--- src/rtl/ysyx_23060236_scoreboard_pkg.sv ---
// Shared sizing constants for the register-file scoreboard.
// Sizes: 16 registers, 2-bit pending-write counters, 32-bit stall counter.
package ysyx_23060236_scoreboard_pkg;

  localparam int SB_ADDR_WIDTH = 4;
  localparam int SB_CNT_WIDTH  = 2;
  localparam int SB_PERF_WIDTH = 32;

endpackage

--- src/rtl/ysyx_23060236_sb_counter.sv ---
// Pending-write counter for one architectural register.
// Clearing beats increment and decrement.
module ysyx_23060236_sb_counter #(
  parameter int CNT_WIDTH = 2
) (
  input  logic                 clock,
  input  logic                 reset,
  input  logic                 inc,
  input  logic                 dec,
  input  logic                 clr,
  output logic [CNT_WIDTH-1:0] cnt,
  output logic                 nonzero
);

  // An increment and a decrement in the same cycle cancel out.
  always_ff @(posedge clock) begin
    if (reset || clr) begin
      cnt <= '0;
    end else if (inc && !dec) begin
      cnt <= cnt + 1'b1;
    end else if (dec && !inc) begin
      cnt <= cnt - 1'b1;
    end
  end

  assign nonzero = |cnt;

endmodule

--- src/rtl/ysyx_23060236_scoreboard.sv ---
// Issue-side hazard controller: tracks outstanding writebacks per register
// and stalls the decoder on RAW hazards or pending-write counter saturation.
module ysyx_23060236_scoreboard
  import ysyx_23060236_scoreboard_pkg::*;
#(
  parameter int ADDR_WIDTH = SB_ADDR_WIDTH,
  parameter int CNT_WIDTH  = SB_CNT_WIDTH
) (
  input  logic                       clock,
  input  logic                       reset,
  input  logic                       issue_valid,
  output logic                       issue_ready,
  input  logic [ADDR_WIDTH-1:0]      rs1,
  input  logic [ADDR_WIDTH-1:0]      rs2,
  input  logic                       rs1_used,
  input  logic                       rs2_used,
  input  logic [ADDR_WIDTH-1:0]      rd,
  input  logic                       rd_wen,
  input  logic                       wb_valid,
  input  logic [ADDR_WIDTH-1:0]      wb_addr,
  input  logic                       flush,
  output logic [2**ADDR_WIDTH-1:0]   busy_mask,
  output logic                       idle,
  output logic                       err,
  output logic [SB_PERF_WIDTH-1:0]   stall_cycles
);

  localparam int NREG = 2**ADDR_WIDTH;
  localparam logic [CNT_WIDTH-1:0] CNT_MAX = '1;

  logic [CNT_WIDTH-1:0]     cnt [NREG];
  logic [NREG-1:0]          busy;
  logic [NREG-1:1]          inc;
  logic [NREG-1:1]          dec;
  logic                     hazard;
  logic                     fire;
  logic                     wb_to_empty;
  logic [SB_PERF_WIDTH-1:0] stall_q;

  // x0 is hardwired: never pending, so it can never cause a hazard.
  assign cnt[0]  = '0;
  assign busy[0] = 1'b0;

  always_comb begin
    hazard = 1'b0;
    if (rs1_used && rs1 != '0 && busy[rs1]) hazard = 1'b1;
    if (rs2_used && rs2 != '0 && busy[rs2]) hazard = 1'b1;
    if (rd_wen && rd != '0 && cnt[rd] == CNT_MAX) hazard = 1'b1;
  end

  assign issue_ready = !reset && !flush && !hazard;
  assign fire        = issue_valid && issue_ready;

  always_comb begin
    inc = '0;
    dec = '0;
    for (int i = 1; i < NREG; i++) begin
      inc[i] = fire && rd_wen && (rd == ADDR_WIDTH'(i));
      dec[i] = wb_valid && (wb_addr == ADDR_WIDTH'(i)) && busy[i];
    end
  end

  for (genvar i = 1; i < NREG; i++) begin : g_cnt
    ysyx_23060236_sb_counter #(
      .CNT_WIDTH(CNT_WIDTH)
    ) u_cnt (
      .clock  (clock),
      .reset  (reset),
      .inc    (inc[i]),
      .dec    (dec[i]),
      .clr    (flush),
      .cnt    (cnt[i]),
      .nonzero(busy[i])
    );
  end

  // A writeback with nothing outstanding means the pipeline lost track of a register.
  assign wb_to_empty = wb_valid && wb_addr != '0 && !busy[wb_addr];

  always_ff @(posedge clock) begin
    if (reset) begin
      err <= 1'b0;
    end else if (!flush && wb_to_empty) begin
      err <= 1'b1;
    end
  end

  always_ff @(posedge clock) begin
    if (reset) begin
      stall_q <= '0;
    end else if (issue_valid && !issue_ready && stall_q != '1) begin
      stall_q <= stall_q + 1'b1;
    end
  end

  assign busy_mask    = busy;
  assign idle         = ~|busy;
  assign stall_cycles = stall_q;

endmodule

--- config.mk ---
export PLATFORM = asap7
export DESIGN_NAME = ysyx_23060236_scoreboard
export DESIGN_NICKNAME = d
export VERILOG_FILES = /design/src/rtl/ysyx_23060236_scoreboard_pkg.sv /design/src/rtl/ysyx_23060236_sb_counter.sv /design/src/rtl/ysyx_23060236_scoreboard.sv
export SDC_FILE = /design/constraint.sdc
export NUM_CORES = 1
export LEC_CHECK = 0
export BUFFER_PORTS_ARGS = -buffer_cell BUFx3_ASAP7_75t_R
export CORE_MARGIN = 1.5
export CORE_UTILIZATION = 35
export CORNER = TC
export CTS_CLUSTER_SIZE = 12
export DETAILED_ROUTE_END_ITERATION = 10
export PLACE_DENSITY = 0.61
export SYNTH_ARGS = -nofsm -noshare
export SYNTH_HDL_FRONTEND = slang
export SYNTH_SLANG_ARGS = --single-unit
--- constraint.sdc ---
# times in ps, capacitances in fF
create_clock -name clock -period 420 [get_ports clock]
set_clock_uncertainty 20 [all_clocks]
set_input_delay 42 -clock clock [delete_from_list [all_inputs] [get_ports clock]]
set_output_delay 42 -clock clock [all_outputs]
set_load 1 [all_outputs]
==> results of run 1 <==
## per-layer routing
layer	routed length, microns	vias to the layer above	global-route usage	part of all wire
M7	0	-	0	0
M6	0	0	0	0
M5	32	2	0.0177	0.018
M4	165	41	0.0209	0.093
M3	834	381	0.133	0.47
M2	733	3220	0.161	0.41
M1	-	2284	-	-
## layout make-up
cell class,instances,share of cell area
timing repair buffer,118,0.125
tap,104,0.0362
tie,1,0.000523
clock buffer,16,0.0261
inverter,76,0.0399
sequential,63,0.220
multi-input combinational,413,0.553
## worst max-delay path by stage
stage                           startpoint                     to  slack [ps]  cells after the start
floorplan                  stall_cycles[0]        stall_cycles[7]         -12                      9
global placement                     rd[0]       stall_cycles[19]           5                     10
detailed placement                   rd[0]        stall_cycles[9]           2                     10
CTS                 g_cnt[11].u_cnt.cnt[1]                   idle         0.5                      7
global route         g_cnt[7].u_cnt.cnt[1]  g_cnt[1].u_cnt.cnt[1]        0.07                      9
finish               g_cnt[7].u_cnt.cnt[1]        stall_cycles[9]           6                      9
## state kept, by name, summed over array words and instances, names as in the netlist
register,cells
err,1
stall_cycles,32
g_cnt.u_cnt.cnt,30
## cells in the final DEF, fill, tap and decap left out, drive strengths merged
master	count
OA31	6
OAI22	1
AND4	17
BUF	134
AND5	5
NAND2	42
OA33	2
DFFHQN	63
NAND3	7
AOI211	22
OA21	10
OR3	28
TIELO	1
AOI21	10
INV	76
AO22	1
AO21	30
OR4	16
NOR3	2
OR5	17
OR2	13
AND2	34
XNOR2	30
AND3	51
OA22	1
OAI21	4
OA211	28
AO31	4
NOR2	19
AO221	12
XOR2	1
## report_power, final
part	internal (uW)	total [uW]	switching (uW)
Sequential	178	178	0.501
Clock	98.6	164	65.4
Combinational	24.8	59.1	34.2
Total	301	401	100
## through the flow
stage	TNS [ps]	hold WS, ps	power [uW]	cells	instance area [sq um]
final	0	5.59	401	791	83.7
after global routing	0	4.40	411	791	83.7
after CTS	0	3.70	400	784	82.6
after detailed placement	0	34.9	242	767	80.1
after global placement	0	34.2	241	767	80.1
after floorplan	-46.9	31.9	229	604	71.5
## kinds of logic after synthesis
kind of cell           share of synthesized area
AND/OR/NAND/NOR                            0.333
AO/OA/AOI/OAI                              0.233
buffers and inverters                      0.106
flip-flops                                 0.257
XOR/XNOR                                  0.0698
other                                   0.000612
## critical path, delay by kind of cell, from the launching register on
| family | cells | cell delay (ps) |
|---|---|---|
| compound gates | 4 | 166 |
| flops | 1 | 70 |
| simple gates | 4 | 110 |
| buf+inv | 1 | 34 |
## repair_timing
action                                  CTS  global route
setup buffers                             0             5
gates resized for setup                   3             5
endpoints found under the setup margin    1            13
hold buffers                              1             0
hold endpoints to repair                  3             0
pin swaps                                 0             8
cloned                                    0             2
==> out/qor.txt, run 1 <==
Worst hold path class = in -> reg
Worst Setup Slack, final = 6.14 ps
Sink Count = 63
RSZ-0062 raised after global routing = false
DR iter-0 viols = 101
R2R depth = 9
Hold path start = flush
Vias in the first global route = 5289
Hold Fails Final Rpt = 0
First-pass GRT wire length = 2.67 mm
Most frequent cells after synthesis = 76 x INVx1, 63 x DFFHQNx1, 47 x AND3x1
Cell with the most instances after synthesis = INVx1
Longest Clk Path Bufs = 2
R2r setup slk = 6 ps
Yosys warns = 1
CP startpoint kind = flop
Buffers on Ports = 73
R2r startpoint = g_cnt[7].u_cnt.cnt[1]
Tmin final = 414 ps
Die ar. = 299 sq um
CP Max Fanout = 20
Final Cycle Share = 0.985
Hold path cells = 4
Vias = 5928
Syn avg cell area = 0.118 sq um
Core Util, Final = 0.418
CP arrival = 447 ps
Register area = 18.4 sq um
Maxcap violations = 0
Status = completed
PD cells = 4800 nW/um^2
FF+latch count, synth = 63
Top cells by area, synth = DFFHQNx1 26%, XNOR2x2 6.5%, AND3x1 5.8%
CP cell instances = BUFx3 -> NAND2x1 -> OA211x2 -> OR3x1 -> AND4x1 -> OA22x2 -> OA31x2 -> AND5x1 -> AO21x1
Post-detail-place hpwl = 1.36 mm
Top FF cell, synth = DFFHQNx1
Max-slew violations = 0
Root Driver = BUFx4
Synth unique cells = 35
Synth Net Count = 628
Clock transition at path regs = 22 ps
FP Rows = 52
Leak = 0.0845 uW
CTS tree = done
Reg2reg end = stall_cycles[9]
Post-synthesis sequential area ratio = 0.257
Worst EP required = 453 ps
WHS Endpoint = g_cnt[8].u_cnt.cnt[1]
Number of buffers created by CTS = 9
Final #Nets = 706
Multi-input gate area = 46.2 sq um
Total Routing Usage GR = 0.0687
Residual DRC count = 0
Routability cong. = 0.577
Final Setup Violations = 0
Initial Util = 0.357
CP max stage cell = DFFHQNx1
Max incr delay on CP = 70 ps
Die Height = 17.3 microns
Crit path kind = reg -> reg
Die span in x = 17.3 microns
WL per Instance = 2.23 microns
Fmax = 2420 MHz
GRT Residual Overflow = 0
Max IR drop VDD = 1790 uV
Layout area overhead = 17.1%
Final wirelength = 1.77 mm
Vias per cell = 7.49
Cells after Synth = 604
Worst skew pair latency = 64 ps
Ports = 75
Post-synth top area share = 0.257
Ratio of cells with drive above 1 in the final layout = 0.399
Core Area = 200 sq um
Worst-Margin Slew = 174 ps
Mapped Area = 71.5 sq um
Post-route ant nets = 0
Largest net degree at the start of global routing = 25
Largest area contributor in the netlist = DFFHQNx1
Place WS = 2.17 ps
Drt first pass iters = 4
Setup crit end kind = flop
Clock H-tree levels = 3
Post-synth ARST share = 0
Ant. Diodes = 0
Worst slew margin = 0.456
Fill cells = 978
Power figures use the tool's default switching activity.
==> run 2, diff against run 1 <==
CORE_UTILIZATION = 53   (was 35)
PLACE_DENSITY = 0.83   (was 0.61)
SYNTH_HIERARCHICAL = 1   (was not set)
SYNTH_MINIMUM_KEEP_SIZE = 0   (was not set)
==> out/qor.txt, run 2 <==
Status = complete, but fails checks
Failing checks = negative setup slack
Ratio of cells with drive above 1 in the final layout = 0.403 (+0.00411)
Hold Fails Final Rpt = 0 (unchanged)
CP max stage cell = DFFHQNx1
First-pass GRT wire length = 2.88 mm (+7.8%)
Die span in x = 14.7 microns (-15%)
Post-synthesis sequential area ratio = 0.253 (-0.00428)
Pwr Total = 384 uW (-4.4%)
Most common cell after layout, fill and taps aside = BUFx3
Comb pwr share = 0.144 (-0.003)
M4 WL post-DR = 220 microns (+33%)
Clock H-tree levels = 3 (unchanged)
Vias per cell = 7.27 (-3.0%)
FP Rows = 42 (-19%)
Die ar. = 216 sq um (-28%)
RSZ-0062 raised after global routing = true
Fill cells = 671 (-31%)
Max FFs per register = 32 (unchanged)
Design area = 92.1 sq um (+10%)
Hold path start = wb_addr[2]
FF+latch count, synth = 63 (unchanged)
Core Util, Final = 0.696 (+0.278)
Number of buffers created by CTS = 9 (unchanged)
Max incr delay on CP = 70 ps (about the same)
Crit path kind = reg -> reg
Clock transition at path regs = 22 ps (about the same)
Sink Count = 63 (unchanged)
Worst EP required = 452 ps (about the same)
Vias in the first global route = 6081 (+15%)
Tmin final = 443 ps (+28.9 ps)
Ant. Diodes = 0 (unchanged)
Mapped Area = 72.7 sq um (+1.7%)
Syn avg cell area = 0.111 sq um (-6.1%)
Fmax = 2260 MHz (-6.5%)
Vias = 6525 (+10%)
Largest net degree at the start of global routing = 42 (+68%)
Post-synth ARST share = 0 (unchanged)
CP startpoint kind = flop
Setup crit end kind = flop
Core Area = 132 sq um (-34%)
Commonest non-fill, non-tap cells in the layout = 152 x BUFx3, 128 x INVx1, 53 x DFFHQNx1
Wire length on M2 = 606 microns (-17%)
Final Setup Violations = 31 (+31)
CP startpoint = g_cnt[3].u_cnt/cnt[1]
Register share of total power = 0.464 (+0.020)
Most frequent cells after synthesis = 132 x INVx1, 63 x DFFHQNx1, 53 x AND3x1
Sw power = 98.9 uW (-1.2%)
Total Routing Usage GR = 0.103 (+0.0346)
Initial Util = 0.549 (+0.192)
Placed Area = 88.0 sq um (+9.8%)
Top cells by area, synth = DFFHQNx1 25%, INVx1 7.9%, XNOR2x1 7.2%
Worst hold path class = in -> reg
DR top layer = M5
Cell with the most instances after synthesis = INVx1
CP arrival = 475 ps (+28 ps)
Layout area overhead = 26.7%
Switching Share = 0.258 (+0.00830)
Max IR drop VDD = 2030 uV (+14%)
Final #Nets = 833 (+18%)
Leak = 0.104 uW (+23%)
PD cells = 4170 nW/um^2 (-13%)
Clock share of power = 0.392 (-0.017)
Yosys warns = 47 (+46)
R2r startpoint = g_cnt[3].u_cnt/cnt[1]
Drt first pass iters = 4 (unchanged)
Worst skew pair latency = 64 ps (about the same)
Largest area contributor in the netlist = DFFHQNx1
Synth Net Count = 678 (+8.0%)
Synth unique cells = 33 (-5.7%)
Worst-Margin Slew = 148 ps (-26.4 ps)
Worst slew margin = 0.538 (+0.0824)
Ports = 75 (unchanged)
Root Driver = BUFx4
Post-route ant nets = 0 (unchanged)
Cells after Synth = 654 (+8.3%)
CP cell instances = NAND2x2 -> AND2x2 -> AO21x1 -> AO221x1 -> AOI211x1 -> OA211x2 -> NAND2x2 -> INVx3 -> AND3x4 -> AND3x4 -> XNOR2x1 -> XNOR2x1 -> OR3x1 -> INVx1
Residual DRC count = 0 (unchanged)
WL M3 = 946 microns (+13%)
CP Max Fanout = 7 (-65%)
Int Power = 285 uW (-5.5%)
Maxcap violations = 0 (unchanged)
Top FF cell, synth = DFFHQNx1
Worst Setup Slack, final = -22.7 ps (-28.9 ps)
Final Cycle Share = 1.05 (+0.0687)
Post-detail-place hpwl = 1.42 mm (+4.0%)
WL per Instance = 2.05 microns (-8.3%)
Routability cong. = 0.602 (+4.2%)
CTS tree = done
Die Height = 14.7 microns (-15%)
GRT Residual Overflow = 0 (unchanged)
DR iter-0 viols = 159 (+57%)
Max-slew violations = 0 (unchanged)
Final wirelength = 1.84 mm (+4.1%)
Longest Clk Path Bufs = 2 (unchanged)
Buffers on Ports = 73 (unchanged)
Post-synth top area share = 0.253 (-0.00428)
run 2: layer usage:
metal,vias to the layer above,track usage
M6,0,0
M5,0,0.0271
M4,68,0.0332
M3,503,0.226
M1,2489,-
M2,3465,0.212
M7,-,0
run 2: area by class of cell:
| class | count | area, sq um | share of cell area |
|---|---|---|---|
| well taps | 84 | 2.45 | 0.0266 |
| tie cells | 1 | 0.0437 | 0.000475 |
| flip-flops and latches | 63 | 18.5 | 0.201 |
| clock buffers | 15 | 1.90 | 0.0206 |
| multi-input cells | 422 | 47.0 | 0.511 |
| repair buffers | 164 | 14.8 | 0.161 |
| inverters | 148 | 7.22 | 0.0784 |
| clock inverters | 1 | 0.0729 | 0.000792 |
run 2: what timing repair did:
item	4_1_cts	5_1_grt
hold buffers	2	0
setup endpoints to repair	31	38
pin swaps	39	13
gates resized for setup	15	5
setup buffers	5	5
endpoints found under the hold margin	1	0
gates cloned	1	3
run 2: critical path: cells and delay by family (launching register included):
kind,cells,cell delay [ps]
and+or+nand+nor,6,162
AOI/OAI and AO/OA,4,108
DFF,1,70
xor gates and xnor gates,2,45
buffers and inverters,2,22
run 2: path summary, 6_finish.rpt:
check	endpoint	slack, ps	cells after the start
worst max-delay path	g_cnt[1].u_cnt/cnt[0]	-23	14
worst min register to register	err	34	1
worst max register to register	g_cnt[1].u_cnt/cnt[0]	-23	14
worst min-delay path	err	13	5
run 2: stage by stage:
stage               setup TNS [ps]  hold slack (ps)  instances  worst slack (ps)
floorplan                    -1156             17.7        654             -50.7
global placement              -441             33.8        867             -25.3
detailed placement            -631             35.1        867             -33.2
CTS                           -421             12.7        891             -20.3
global route                  -794             13.4        898             -32.9
finish                        -475             13.3        898             -22.7
run 2: logic make-up after synthesis:
group                     synth area share
AOI/OAI and AO/OA                    0.231
xor gates and xnor gates            0.0722
buffers and inverters                0.123
DFF                                  0.253
other                             0.000602
and+or+nand+nor                      0.320
run 2: power by group through the flow:
stage	clock network, uW	logic, uW	registers, uW
6_report	150	55.4	178
5_1_grt	157	57.3	178
4_1_cts	150	53.4	178
3_5_place_dp	0	51.8	186
3_3_place_gp	0	51.3	185
2_1_floorplan	0	32.7	186
==> run 3, diff against run 2 <==
CELL_PAD_IN_SITES_DETAIL_PLACEMENT = 2   (was not set)
CELL_PAD_IN_SITES_GLOBAL_PLACEMENT = 2   (was not set)
CORE_UTILIZATION = 33   (was 53)
PLACE_DENSITY = 0.82   (was 0.83)
==> out/qor.txt, run 3 (synthesis results as in run 2) <==
Status = complete, but fails checks
Failing checks = negative setup slack
Max IR drop VDD = 2150 uV (+5.5%)
Worst EP required = 455 ps (+3 ps)
Worst-Margin Slew = 166 ps (+17.9 ps)
First-pass GRT wire length = 3.50 mm (+21%)
Maxcap violations = 0 (unchanged)
Die ar. = 318 sq um (+47%)
Sink Count = 63 (unchanged)
Max FFs per register = 32 (unchanged)
Worst hold path class = in -> reg
FP Rows = 54 (+29%)
Drt first pass iters = 3 (-1)
CP Max Fanout = 7 (unchanged)
Final Setup Violations = 31 (unchanged)
WL per Instance = 2.45 microns (+19%)
Core Area = 216 sq um (+63%)
Hold path start = wb_addr[2]
R2r startpoint = g_cnt[15].u_cnt/cnt[0]
Vias = 6502 (-0.35%)
Die span in x = 17.8 microns (+21%)
Clock transition at path regs = 26 ps (+4 ps)
Fin Setup TNS = -916 ps (-442 ps)
Hold Fails Final Rpt = 0 (unchanged)
Number of buffers created by CTS = 9 (unchanged)
Fmax = 2190 MHz (-3.1%)
Clock H-tree levels = 3 (unchanged)
Vias per cell = 6.95 (-4.4%)
PD cells = 4660 nW/um^2 (+12%)
Crit path kind = reg -> reg
Worst skew pair latency = 66 ps (+2 ps)
Total Routing Usage GR = 0.0850 (-0.0183)
Fin cells = 936 (+4.2%)
Core Util, Final = 0.442 (-0.254)
Tmin final = 457 ps (+14.3 ps)
Die Height = 17.8 microns (+21%)
Placed insts = 897 (+3.5%)
CP startpoint kind = flop
Worst Setup Slack, final = -37.1 ps (-14.3 ps)
Final #Nets = 847 (+1.7%)
Residual DRC count = 0 (unchanged)
Ant. Diodes = 0 (unchanged)
Final wirelength = 2.29 mm (+25%)
Buffers on Ports = 73 (unchanged)
CP startpoint = g_cnt[15].u_cnt/cnt[0]
Vias in the first global route = 6666 (+9.6%)
Post-detail-place hpwl = 1.74 mm (+23%)
Root Driver = BUFx4
Routability cong. = 0.577 (-4.1%)
Worst slew margin = 0.482 (-0.0559)
Max-slew violations = 0 (unchanged)
Most common cell after layout, fill and taps aside = BUFx3
Longest Clk Path Bufs = 2 (unchanged)
DR iter-0 viols = 75 (-53%)
CTS tree = done
GRT Residual Overflow = 0 (unchanged)
Initial Util = 0.337 (-0.213)
Ports = 75 (unchanged)
Pwr Total = 444 uW (+16%)
Post-route ant nets = 0 (unchanged)
Largest net degree at the start of global routing = 42 (unchanged)
Ratio of cells with drive above 1 in the final layout = 0.420 (+0.0173)
Commonest non-fill, non-tap cells in the layout = 166 x BUFx3, 123 x INVx1, 53 x DFFHQNx1
RSZ-0062 raised after global routing = true
CP arrival = 492 ps (+17 ps)
Setup crit end kind = flop
Layout area overhead = 31.3%
Leak = 0.109 uW (+4.4%)
Final Cycle Share = 1.09 (+0.0342)
[run 3: cell types whose count changed in the layout (fill, tap and decap cells not counted)]
| cell | before | now |
|---|---|---|
| BUFx24 | 1 | 3 |
| BUFx3 | 152 | 166 |
| INVx3 | 2 | 1 |
| AND3x1 | 44 | 43 |
| BUFx4f | 1 | 3 |
| INVx1 | 128 | 123 |
| INVx6 | 0 | 1 |
| BUFx6f | 9 | 8 |
| AND3x4 | 5 | 10 |
| INVx2 | 4 | 9 |
| INVx5 | 0 | 1 |
| AND3x2 | 20 | 16 |
| BUFx2 | 6 | 2 |
[run 3: critical path, stage by stage, from the launching register on]
cell and delay (ps):
DFFHQNx2 69, NAND2x2 25, NAND2x1 11, OA211x2 37, OR3x1 31, AO21x1 22
OA211x2 42, NAND2x2 19, INVx3 13, AND3x4 33, AND3x4 33, XNOR2x1 25
XNOR2x1 23, OR3x1 30, INVx1 10
[run 3: worst paths after layout]
kind	endpoint	slack, ps	depth (start not counted)
max	g_cnt[4].u_cnt/cnt[0]	-37	14
min reg2reg	stall_cycles[31]	37	1
min	err	14	5
max reg2reg	g_cnt[4].u_cnt/cnt[0]	-37	14
[run 3: what timing repair did]
action / in CTS / in global routing
setup buffers: 15 / 5
gates resized for setup: 25 / 12
hold endpoints to repair: 1 / 0
endpoints found under the setup margin: 35 / 52
hold buffers: 2 / 0
cloned: 1 / 1
pin swaps: 48 / 27
[run 3: area by class of cell]
type | count | area, sq um
Clock buffer | 14 | 2.55
Clock inverter | 2 | 0.219
Fill cell | 1428 | 120
Inverter | 148 | 7.29
Multi-Input combinational cell | 422 | 47.6
Sequential cell | 63 | 18.5
Tap cell | 108 | 3.15
Tie cell | 1 | 0.0437
Timing Repair Buffer | 178 | 16.1
[run 3: per-layer routing]
metal,GRT usage,up-vias,routed length [microns]
M7,0,-,0
M6,0,0,0
M5,0.0190,0,67
M4,0.0218,64,143
M3,0.195,285,1250
M2,0.172,3635,830
M1,-,2518,-
[run 3: power by group]
part	internal (uW)	switching, uW	leakage [uW]	total [uW]
clock	127	80.1	0.00395	207
combinational	24.6	34.8	0.0906	59.5
sequential	177	0.524	0.0143	178
total	329	115	0.109	444
[run 3: through the flow]
stage / cell area [sq um] / setup slack (ps) / hold slack, ps
finish: 95.4 / -37.1 / 14.2
global route: 95.4 / -45.1 / 13.1
CTS: 94.6 / -29.1 / 10.4
detailed placement: 88.9 / -36.5 / 34.4
global placement: 88.9 / -31.8 / 33.8
floorplan: 73.7 / -50.7 / 17.7
